[config.mk]
export PLATFORM = asap7
export DESIGN_NAME = fetch_pc_ctrl
export DESIGN_NICKNAME = d
export VERILOG_FILES = /design/src/rtl/fetch_pc_ctrl.sv
export SDC_FILE = /design/constraint.sdc
export NUM_CORES = 1
export LEC_CHECK = 0
export ABC_AREA = 1
export BUFFER_PORTS_ARGS = -buffer_cell BUFx2_ASAP7_75t_R
export CORE_MARGIN = 2
export CORE_UTILIZATION = 54
export CORNER = BC
export CTS_BUF_LIST = BUFx8_ASAP7_75t_R
export DETAILED_ROUTE_END_ITERATION = 7
export PLACE_DENSITY = 0.87
export SLEW_MARGIN = 20
export SYNTH_ARGS = -nofsm -noshare
export SYNTH_HDL_FRONTEND = slang
export SYNTH_SLANG_ARGS = --single-unit
[constraint.sdc]
# times in ps, capacitances in fF
create_clock -name clk -period 310 [get_ports clk]
set_input_delay 31 -clock clk [delete_from_list [all_inputs] [get_ports clk]]
set_output_delay 31 -clock clk [all_outputs]
set_load 1 [all_outputs]
[src/rtl/fetch_pc_ctrl.sv]
// fetch_pc_ctrl: IF-stage next-PC selection, IF/ID pipeline register and saturating branch/mispredict counters
module fetch_pc_ctrl #(
  parameter logic [31:0] RESET_PC = 32'h0000_0000,
  parameter int          CNT_W    = 16
) (
  input  logic             clk,
  input  logic             rst,
  input  logic [31:0]      instr_IF,
  input  logic             br_prediction,
  input  logic             jump_detected,
  input  logic             flush,
  input  logic             branch_hazard_stall,
  input  logic             load_use_stall,
  output logic [31:0]      pc_IF,
  output logic [5:0]       opcode_IF,
  output logic [4:0]       branch_addr_lw_5b,
  output logic [31:0]      IFID_instr,
  output logic [31:0]      IFID_pc_plus4,
  output logic             IFID_valid,
  output logic [5:0]       opcode_ID,
  output logic [CNT_W-1:0] br_count,
  output logic [CNT_W-1:0] mispred_count
);
  logic [31:0] pc_q, pc_d, instr_q, instr_d, ppc4_q, ppc4_d, tgt_q, tgt_d;
  logic [31:0] pc_plus4, br_target_IF, jmp_target;
  logic valid_q, valid_d, pred_q, pred_d, stall, load, bub;
  logic [CNT_W-1:0] br_q, br_d, mis_q, mis_d;
  always_comb begin
    pc_plus4 = pc_q + 32'd4;
    br_target_IF = pc_plus4 + {{14{instr_IF[15]}}, instr_IF[15:0], 2'b00};
    jmp_target = {pc_plus4[31:28], instr_IF[25:0], 2'b00};
    stall = branch_hazard_stall | load_use_stall;
    bub = flush | (!stall & jump_detected);
    load = !flush & !stall & !jump_detected;
    pc_d = flush ? (pred_q ? ppc4_q : tgt_q) :
           stall ? pc_q :
           jump_detected ? jmp_target :
           br_prediction ? br_target_IF : pc_plus4;
    instr_d = load ? instr_IF : bub ? 32'h0 : instr_q;
    ppc4_d = load ? pc_plus4 : ppc4_q;
    tgt_d = load ? br_target_IF : tgt_q;
    valid_d = load ? 1'b1 : bub ? 1'b0 : valid_q;
    pred_d = load ? br_prediction : bub ? 1'b0 : pred_q;
    br_d = (valid_q && instr_q[31:26] == 6'b000100 && !stall && !(&br_q)) ? br_q + CNT_W'(1) : br_q;
    mis_d = (flush && !(&mis_q)) ? mis_q + CNT_W'(1) : mis_q;
  end
  always_ff @(posedge clk) begin
    if (rst) begin
      pc_q <= RESET_PC;
      instr_q <= '0;
      ppc4_q <= '0;
      tgt_q <= '0;
      valid_q <= 1'b0;
      pred_q <= 1'b0;
      br_q <= '0;
      mis_q <= '0;
    end else begin
      pc_q <= pc_d;
      instr_q <= instr_d;
      ppc4_q <= ppc4_d;
      tgt_q <= tgt_d;
      valid_q <= valid_d;
      pred_q <= pred_d;
      br_q <= br_d;
      mis_q <= mis_d;
    end
  end
  assign pc_IF = pc_q;
  assign opcode_IF = instr_IF[31:26];
  assign branch_addr_lw_5b = pc_q[6:2];
  assign IFID_instr = instr_q;
  assign IFID_pc_plus4 = ppc4_q;
  assign IFID_valid = valid_q;
  assign opcode_ID = instr_q[31:26];
  assign br_count = br_q;
  assign mispred_count = mis_q;
  a_flush_no_stall: assert property (@(posedge clk) disable iff (rst)
    !(flush && (branch_hazard_stall || load_use_stall)));
endmodule
== Yosys cells after proc, flatten, opt, wreduce, memory -nomap -nowiden ==
Cells that the tools add are included.
Operators by class
  eq/ne operators: 2
  reduce and logical (&&, ||, !) cells: 12
  mux-type cells: 10
  bitwise logic cells: 5
  add/subtract/negate cells: 4
Operators by type and width (count)
  32-bit 2-to-1 mux: 7
  16-bit by 1-bit adder with 16-bit output, second input constant: 2
  32-bit by 3-bit adder with 32-bit output, second input constant: 1
  32-bit adder: 1
  16-bit AND reduction: 2
  6-bit by 3-bit == test with 1-bit output, second input constant: 1
  1-bit zero test: 5
  1-bit logical AND: 4
  1-bit bitwise AND: 3
  1-bit 2-to-1 mux: 3
  2-bit inequality test, second input constant: 1
  1-bit bitwise OR: 2
  2-bit nonzero test: 1
Word-level totals
  output and inout bits: 146
  logic and storage cells: 41
  register bits: 162
  bits of input ports: 39

== Depth between registers and ports, before layout ==
Gate-level depths: netlist (run 1).
  depth after elaboration: 6
  mapped depth: 20
  depth with buffers taken out: 19

== Least setup slack after synthesis (run 1) ==
No wires, ideal clock.
  kind: flip-flop to flip-flop
  start point: reg pc_q[3], in the netlist pc_IF[3]
  end point: reg pc_q[29], in the netlist pc_IF[29]
  data required time: 294.6 ps
  slack: -29.2 ps
  clock period less this slack: 339.2 ps
  arrival time: 323.8 ps
  path buffers: 0
  setup time: 15.4 ps
  stages on the path, launching flop included: 17
  cell sequence: DFFHQNx1 NOR2x2 NAND2x2 NOR2x2 NAND2x1 INVx1 NOR2x1 XOR2x2 NAND2x1 NOR2x1 NAND3x1 NOR2x1 OAI21x1 NAND2x1 XOR2x2 OAI21x1 AOI21x1
On the way
  word-level cells in the longest chain between the ends: 6
Ends and longest elaborated chain
  from (decl): line 24  | logic [31:0] pc_q, pc_d, instr_q, instr_d, ppc4_q, ppc4_d, tgt_q, tgt_d;
  from (signal assigned): line 58  | pc_q <= pc_d;
  32-bit by 3-bit adder with 32-bit output *: line 29  | pc_plus4 = pc_q + 32'd4;
  32-bit adder: line 30  | br_target_IF = pc_plus4 + {{14{instr_IF[15]}}, instr_IF[15:0], 2'b00};
  32-bit 2-to-1 mux: line 38  | br_prediction ? br_target_IF : pc_plus4;
  32-bit 2-to-1 mux *: line 37  | jump_detected ? jmp_target :
  32-bit 2-to-1 mux *: line 36  | stall ? pc_q :
  32-bit 2-to-1 mux *: line 35  | pc_d = flush ? (pred_q ? ppc4_q : tgt_q) :
Every way passes the cells marked *; elsewhere a longest branch is shown, timed or not. The select of a mux whose other input is x is not followed.
A chain may end at the register's enable or synchronous reset.

== Final worst setup path (run 1) ==
  start point: reg pc_q[2], in the netlist pc_IF[2]
  end point: reg pc_q[29], in the netlist pc_IF[29]
The elaborated chain is that of the path after synthesis.

==> results of run 1 <==
## state kept, by name (all words and copies together) (netlist names)
signal         flops
IFID_instr        32
IFID_pc_plus4     32
pc_IF             32
tgt_q             30
br_count          16
mispred_count     16
IFID_valid         1
pred_q             1
## routing by layer
metal	part of all wire, %	routed length [microns]
M6	0	0
M7	0	0
M3	49	2490
M5	3.8	194
M4	15	749
M2	33	1670
## per-stage QoR
step	setup TNS, ps	utilization, %	cell area (sq um)	total power [mW]
3_5_place_dp	-662	64.9	204	1.55
2_1_floorplan	-473	-	175	1.35
5_1_grt	-1109	69.0	217	2.26
4_1_cts	-359	67.4	211	2.17
3_3_place_gp	-441	64.9	204	1.54
6_report	-874	69.0	217	2.21
## logic make-up after synthesis
| group | count (synthesis) | synth area share (%) |
|---|---|---|
| simple gates | 475 | 26.5 |
| flops | 160 | 26.8 |
| buf+inv | 357 | 11.0 |
| xor+xnor | 41 | 3.77 |
| fa+ha+maj | 4 | 0.385 |
| compound gates | 503 | 31.6 |
## layout make-up
type | instances | share of cell area [%]
flip-flops and latches | 160 | 21.6
well taps | 130 | 1.75
repair buffers | 460 | 17.9
multi-input cells | 1023 | 51.3
clock inverters | 13 | 0.774
inverters | 254 | 5.26
clock buffers | 18 | 1.45
## power groups by stage
stage	Clock (mW)	Sequential (mW)	Combinational (mW)
finish	0.630	0.837	0.743
global route	0.657	0.837	0.766
CTS	0.630	0.836	0.705
detailed placement	0	0.862	0.683
global placement	0	0.861	0.676
floorplan	0	0.859	0.490
## worst paths after layout
check | to | slack, ps
max | pc_IF[29]$_SDFFE_PP0P_ | -34
min | IFID_instr[13]$_SDFFE_PP0P_ | 3
max reg2reg | pc_IF[29]$_SDFFE_PP0P_ | -34
min reg2reg | br_count[6]$_SDFFE_PP0P_ | 37
## worst register-to-register path, stage delays in order (launching register included)
cell	delay (ps)
DFFHQNx1	47
NOR2x2	20
NAND2x2	24
NOR2x2	24
NAND2x2	30
OAI21x1	19
NAND2x1	17
XOR2x2	32
INVx3	10
NOR2x2	13
AND2x4	18
INVx2	6
NOR2x1	9
OAI21x1	10
NAND2x1	10
XOR2x2	27
OAI21x1	8
AOI21x1	10
## cells in the final DEF, fill, tap and decap left out, types with 3 or more instances in the layout
cell / Yosys / layout
OA21x2: 112 / 112
BUFx6f: 3 / 18
AO21x1: 106 / 106
OR3x1: 7 / 7
BUFx3: 1 / 256
OAI21x1: 80 / 80
AO22x1: 8 / 8
AND2x2: 72 / 70
AOI21x1: 119 / 119
AND3x1: 23 / 23
INVx1: 246 / 235
XNOR2x2: 8 / 8
OA211x2: 12 / 12
NOR2x2: 12 / 30
AOI221x1: 5 / 5
XOR2x2: 33 / 33
OR5x1: 4 / 4
NOR2x1: 155 / 137
AND4x1: 3 / 3
OR4x1: 7 / 7
BUFx2: 95 / 184
DFFHQNx1: 160 / 157
DFFHQNx2: 0 / 3
AOI211x1: 7 / 7
INVx2: 7 / 22
OR2x2: 6 / 6
NAND3x1: 29 / 28
NAND2x1: 135 / 112
AO32x1: 51 / 51
BUFx8: 0 / 18
NAND2x2: 11 / 34
NOR3x1: 8 / 7
## timing repair
action	in CTS	in global routing
pin swaps	78	101
setup buffers	28	34
gates resized for setup	14	44
setup endpoints to repair	40	45
==> run_results.csv, run 1 <==
group,metric,value,unit
finish,nNetsFinal,1957,
finish,drive_gt1_share,42.8,%
clock_network,h-tree-depth,4,
power,switchingPower,0.761,mW
placed_design,numPortBuffers,184,
route,vias,15600,
power,clockPowerShare,28.5,%
power,power_density,10200,mW/mm^2
power,p_leak,149,nW
setup_path,startpoint_type,"flip-flop",
sta,final.setup_skew,12.9,ps
die,start_util,55.6,%
synth,synth_seq_area_share,26.8,%
setup_path,critical_path.top_delay_family,"simple AND/OR/NAND/NOR gates",
clock_network,numCtsBuffers,17,
setup_path,end_kind,"flip-flop",
route,post_drt_wl_per_cell,2.48,microns
grt,first_global_vias,13800,
route,drc,0,
clock_network,cts_hold_buffers,0,
outcome,violations,"negative setup slack",
clock_network,cts_tree,"built",
sta,worst_pin_slew,154,ps
power,irDropWorstVdd,0.00504,V
setup_path,critPathKind,"reg -> reg",
placed_design,dp_slack,-25.5,ps
die,dieArea,483,sq um
synth,synthTopCellsByCount,"246 x INVx1, 160 x DFFHQNx1, 155 x NOR2x1, 135 x NAND2x1, 119 x AOI21x1",
clock_network,clock_path_buffers,2,
min_path,min_path_type,"in -> reg",
run,cap_violations,0,
clock_network,clk_latency,59,ps
grt,grt_pass1_wl,7.35,mm
grt,grtUsagem3,24.1,%
die,boundaryPins,185,
placed_design,hpwlAfterDp,3.69,mm
grt,grt_max_degree,67,
clock_network,cts-root-buf,"BUFx8",
synth,synth_ff_type,"DFFHQNx1",
min_path,hp-start,"instr_IF[13]",
grt,gr-total-overflow,0,
sta,slew_headroom,51.9,%
setup_path,crit_path_max_incr_delay,47,ps
synth,ys_ff_latch,160,
finish,layout.cells.non_filler,2058,
grt,use_m4,3.93,%
outcome,status,"complete, but fails checks",
setup_path,cp_max_fo,8,
grt,busiest_layer,"M2",
route,vias_per_cell,7.57,
die,rows,65,
sta,rsz0062_at_grt,"true",
route,wl,5.10,mm
clock_network,path_clk_slew,18,ps
synth,yosys.area.top_type,"DFFHQNx1",
setup_path,cp-startpoint,"pc_IF[2]$_SDFFE_PP0P_",
power,p_int,1.45,mW
setup_path,critPathSlowestCell,"DFFHQNx1",
setup_path,worstPathRequired,353,ps
synth,synthesis.area,174,sq um
die,die_w,22.0,microns
grt,track_usage,11.9,%
setup_path,cp_cell_sequence,"NOR2x2 -> NAND2x2 -> NOR2x2 -> NAND2x2 -> OAI21x1 -> NAND2x1 -> XOR2x2 -> INVx3 -> NOR2x2 -> AND2x4 -> INVx2 -> NOR2x1 -> OAI21x1 -> NAND2x1 -> XOR2x2 -> OAI21x1 -> AOI21x1",
sta,maxSlewViolCount,0,
synth,synth_top_area_share,26.8,%
setup_path,worstReg2RegStart,"pc_IF[2]$_SDFFE_PP0P_",
finish,fill_cells,1378,
synth,synth_most_common_cell,"INVx1",
sta,setup_slack,-34.3,ps
route,drt.antenna.violating_nets,0,
clock_network,clock_sinks,160,
power,pwr-share-comb,33.6,%
setup_path,worst-path-stages,17,
synth,synthTopCellsByArea,"DFFHQNx1 27%, AOI21x1 8.0%, NOR2x1 7.8%, NAND2x1 6.8%, OA21x2 6.6%",
finish,register_area,46.7,sq um
setup_path,ff2ff_path_depth,17,
route,dr.pass1.iters,4,
synth,syn-num-nets,1581,
grt,gr-usage-m2,26.4,%
power,p_sw_share,34.4,%
setup_path,worstPathArrival,388,ps
synth,synth.distinct_cells,40,
power,sequentialPowerShare,37.9,%
placed_design,place_inst,1967,
sta,fmax,2900,MHz
sta,period_minus_slack,344,ps
synth,synth-async-reset-ratio,0,%
sta,finalSetupViolations,42,
setup_path,cp_num_buf_inv,2,
synth,yosys_warnings,1,
synth,avgSynthCellArea,0.113,sq um
min_path,hold_depth,3,
finish,diodes,0,
sta,timing.final.crit_share,111,%
sta,holdWs,2.78,ps
placed_design,routabilityCongestion,0.640,
finish,syn_to_final_growth,24.2,%
synth,synth_cells,1540,
route,drt_iter0_markers,286,
sta,hold_violations,0,
finish,multiInputGateArea,111,sq um
die,coreArea,314,sq um
die,die_h,22.0,microns
(Power assumes the default switching activity.)
==> inputs of run 2 (changes only) <==
Settings changed: CORE_MARGIN 2 to 0.75, TNS_END_PERCENT set to 20.
==> run 2 against run 1 <==
Wire length is 13% lower. Die area fell by 21%. Fmax increased by 4.3%. Clock skew is 7.9 ps lower. Total power grew 0.37%. Combinational power is 5.2% lower. Non-clock buffer count fell by 39. The flow still finishes with violations (negative setup slack). Sequential power hardly changed. Largest cell class unchanged. Count of clock-buffer cells in the layout stayed put. Design area down 1.7%. First-iteration DRC count is 14% lower. Final cell count shrank 1.7%.
==> run_results.csv, run 2 (synthesis gave the netlist of run 1 again) <==
group,metric,value,unit
power,irDropWorstVdd,0.00449,V
sta,hold_violations,0,
run,cap_violations,0,
setup_path,critPathKind,"reg -> reg",
placed_design,place_inst,1963,
clock_network,path_clk_slew,16,ps
route,drt.antenna.violating_nets,0,
power,p_sw_share,35.0,%
power,p_int,1.44,mW
clock_network,clock_path_buffers,2,
route,wl,4.45,mm
sta,setup_slack,-20.0,ps
setup_path,cp_max_fo,5,
placed_design,routabilityCongestion,0.610,
sta,rsz0062_at_grt,"true",
die,boundaryPins,185,
route,dr.pass1.iters,6,
finish,layout.cells.non_filler,2022,
setup_path,end_kind,"flip-flop",
clock_network,clk_latency,53,ps
sta,worst_pin_slew,191,ps
power,switchingPower,0.776,mW
clock_network,cts_tree,"built",
outcome,status,"complete, but fails checks",
sta,finalSetupViolations,39,
die,rows,66,
sta,period_minus_slack,330,ps
finish,syn_to_final_growth,22.1,%
sta,fmax,3030,MHz
clock_network,numCtsBuffers,17,
clock_network,cts-root-buf,"BUFx8",
grt,grt_max_degree,67,
setup_path,cp_cell_sequence,"NOR2x2 -> NAND2x2 -> NOR2x1 -> NAND2x1 -> NOR2x1 -> NAND2x1 -> NAND2x1 -> XOR2x2 -> NOR2x2 -> AO21x2 -> NOR2x1 -> OAI21x1 -> NAND2x1 -> AND3x1 -> AOI211x1",
setup_path,cpMostUsedCell,"NAND2x1",
setup_path,critical_path.top_delay_family,"simple AND/OR/NAND/NOR gates",
route,vias,14800,
die,start_util,54.6,%
power,clockPowerShare,30.6,%
power,power_density,10400,mW/mm^2
finish,mostFrequentLayoutCells,"237 x INVx1, 222 x BUFx3, 184 x BUFx2, 160 x DFFHQNx1, 149 x NOR2x1",
finish,final_common_cell,"INVx1",
route,post_drt_wl_per_cell,2.20,microns
clock_network,h-tree-depth,4,
die,dieArea,379,sq um
sta,maxSlewViolCount,0,
finish,nNetsFinal,1918,
power,p_leak,144,nW
placed_design,numPortBuffers,184,
setup_path,worstPathArrival,376,ps
finish,drive_gt1_share,40.3,%
setup_path,cp_num_buf_inv,0,
grt,gr-total-overflow,0,
finish,diodes,0,
outcome,violations,"negative setup slack",
setup_path,crit_path_max_incr_delay,46,ps
placed_design,hpwlAfterDp,3.39,mm
sta,final.setup_skew,5.01,ps
power,pwr-share-comb,31.8,%
clock_network,cts_hold_buffers,0,
sta,timing.final.crit_share,106,%
die,die_h,19.5,microns
placed_design,dp_slack,-25.2,ps
grt,first_global_vias,14100,
grt,grt_pass1_wl,6.98,mm
sta,slew_headroom,40.3,%
setup_path,critPathSlowestCell,"DFFHQNx1",
setup_path,startpoint_type,"flip-flop",
route,vias_per_cell,7.32,
die,coreArea,319,sq um
setup_path,worstPathRequired,356,ps
route,drt_iter0_markers,246,
power,sequentialPowerShare,37.6,%
route,drc,0,
die,die_w,19.5,microns
clock_network,clock_sinks,160,
min_path,min_path_type,"in -> reg",
grt,track_usage,14.2,%
==> run 2: changes by cell type in the layout (fill, tap and decap cells not counted), sizes merged <==
cell,change
BUF,-39
CKINVDC,+4
INV,-3
==> run 2: power by group through the flow <==
stage	Sequential [mW]	Clock, mW	Combinational (mW)
3_3_place_gp	0.861	0	0.666
6_report	0.835	0.679	0.704
5_1_grt	0.836	0.704	0.727
4_1_cts	0.835	0.682	0.692
2_1_floorplan	0.859	0	0.488
3_5_place_dp	0.862	0	0.673
==> run 2: final cells by class <==
cell class              count  area [sq um]
clock buffers              18          3.15
multi-input cells        1023           110
fillers                  1478           107
flip-flops and latches    160          46.7
well taps                 132          3.85
repair buffers            421          35.0
inverters                 254          11.4
clock inverters            14          2.92
==> run 2: what timing repair did <==
action                     in CTS  in global routing
setup endpoints to repair      43                 43
cloned                          0                  0
pin swaps                      74                 29
setup buffers                  22                  6
resized for setup              23                  6
==> run 2: tightest hold or removal path, delay by kind of cell <==
kind / cells / cell delay [ps]
AO/OA/AOI/OAI: 1 / 15
AND/OR/NAND/NOR: 1 / 14
buffers and inverters: 1 / 11
==> run 2: final timing paths <==
| path | start | to | slack, ps | depth (start not counted) |
|---|---|---|---|---|
| max | pc_IF[2]$_SDFFE_PP0P_ | tgt_q[25]$_SDFFE_PP0P_ | -20 | 15 |
| min | instr_IF[29] | IFID_instr[29]$_SDFFE_PP0P_ | 7 | 3 |
| max reg2reg | pc_IF[2]$_SDFFE_PP0P_ | tgt_q[25]$_SDFFE_PP0P_ | -20 | 15 |
| min reg2reg | IFID_pc_plus4[3]$_SDFFE_PP0P_ | IFID_pc_plus4[3]$_SDFFE_PP0P_ | 37 | 1 |
==> run 2: metal layers <==
metal	GRT usage, %	vias to the layer above	routed length [microns]
M7	0	-	0
M6	0	0	0
M5	2.26	0	79
M4	3.56	122	619
M3	30.5	1094	2270
M2	32.0	7887	1480
M1	-	5698	-
==> run 2: per-stage QoR <==
step | setup TNS, ps | power, mW | util, % | cell area, sq um | hold WS (ps)
after floorplan | -484 | 1.35 | - | 175 | 35.1
after global placement | -409 | 1.53 | 63.5 | 203 | 35.8
after detailed placement | -644 | 1.54 | 63.5 | 203 | 36.5
after CTS | -350 | 2.21 | 66.4 | 212 | 5.78
after global routing | -807 | 2.27 | 66.6 | 213 | 4.02
final | -469 | 2.22 | 66.6 | 213 | 6.54
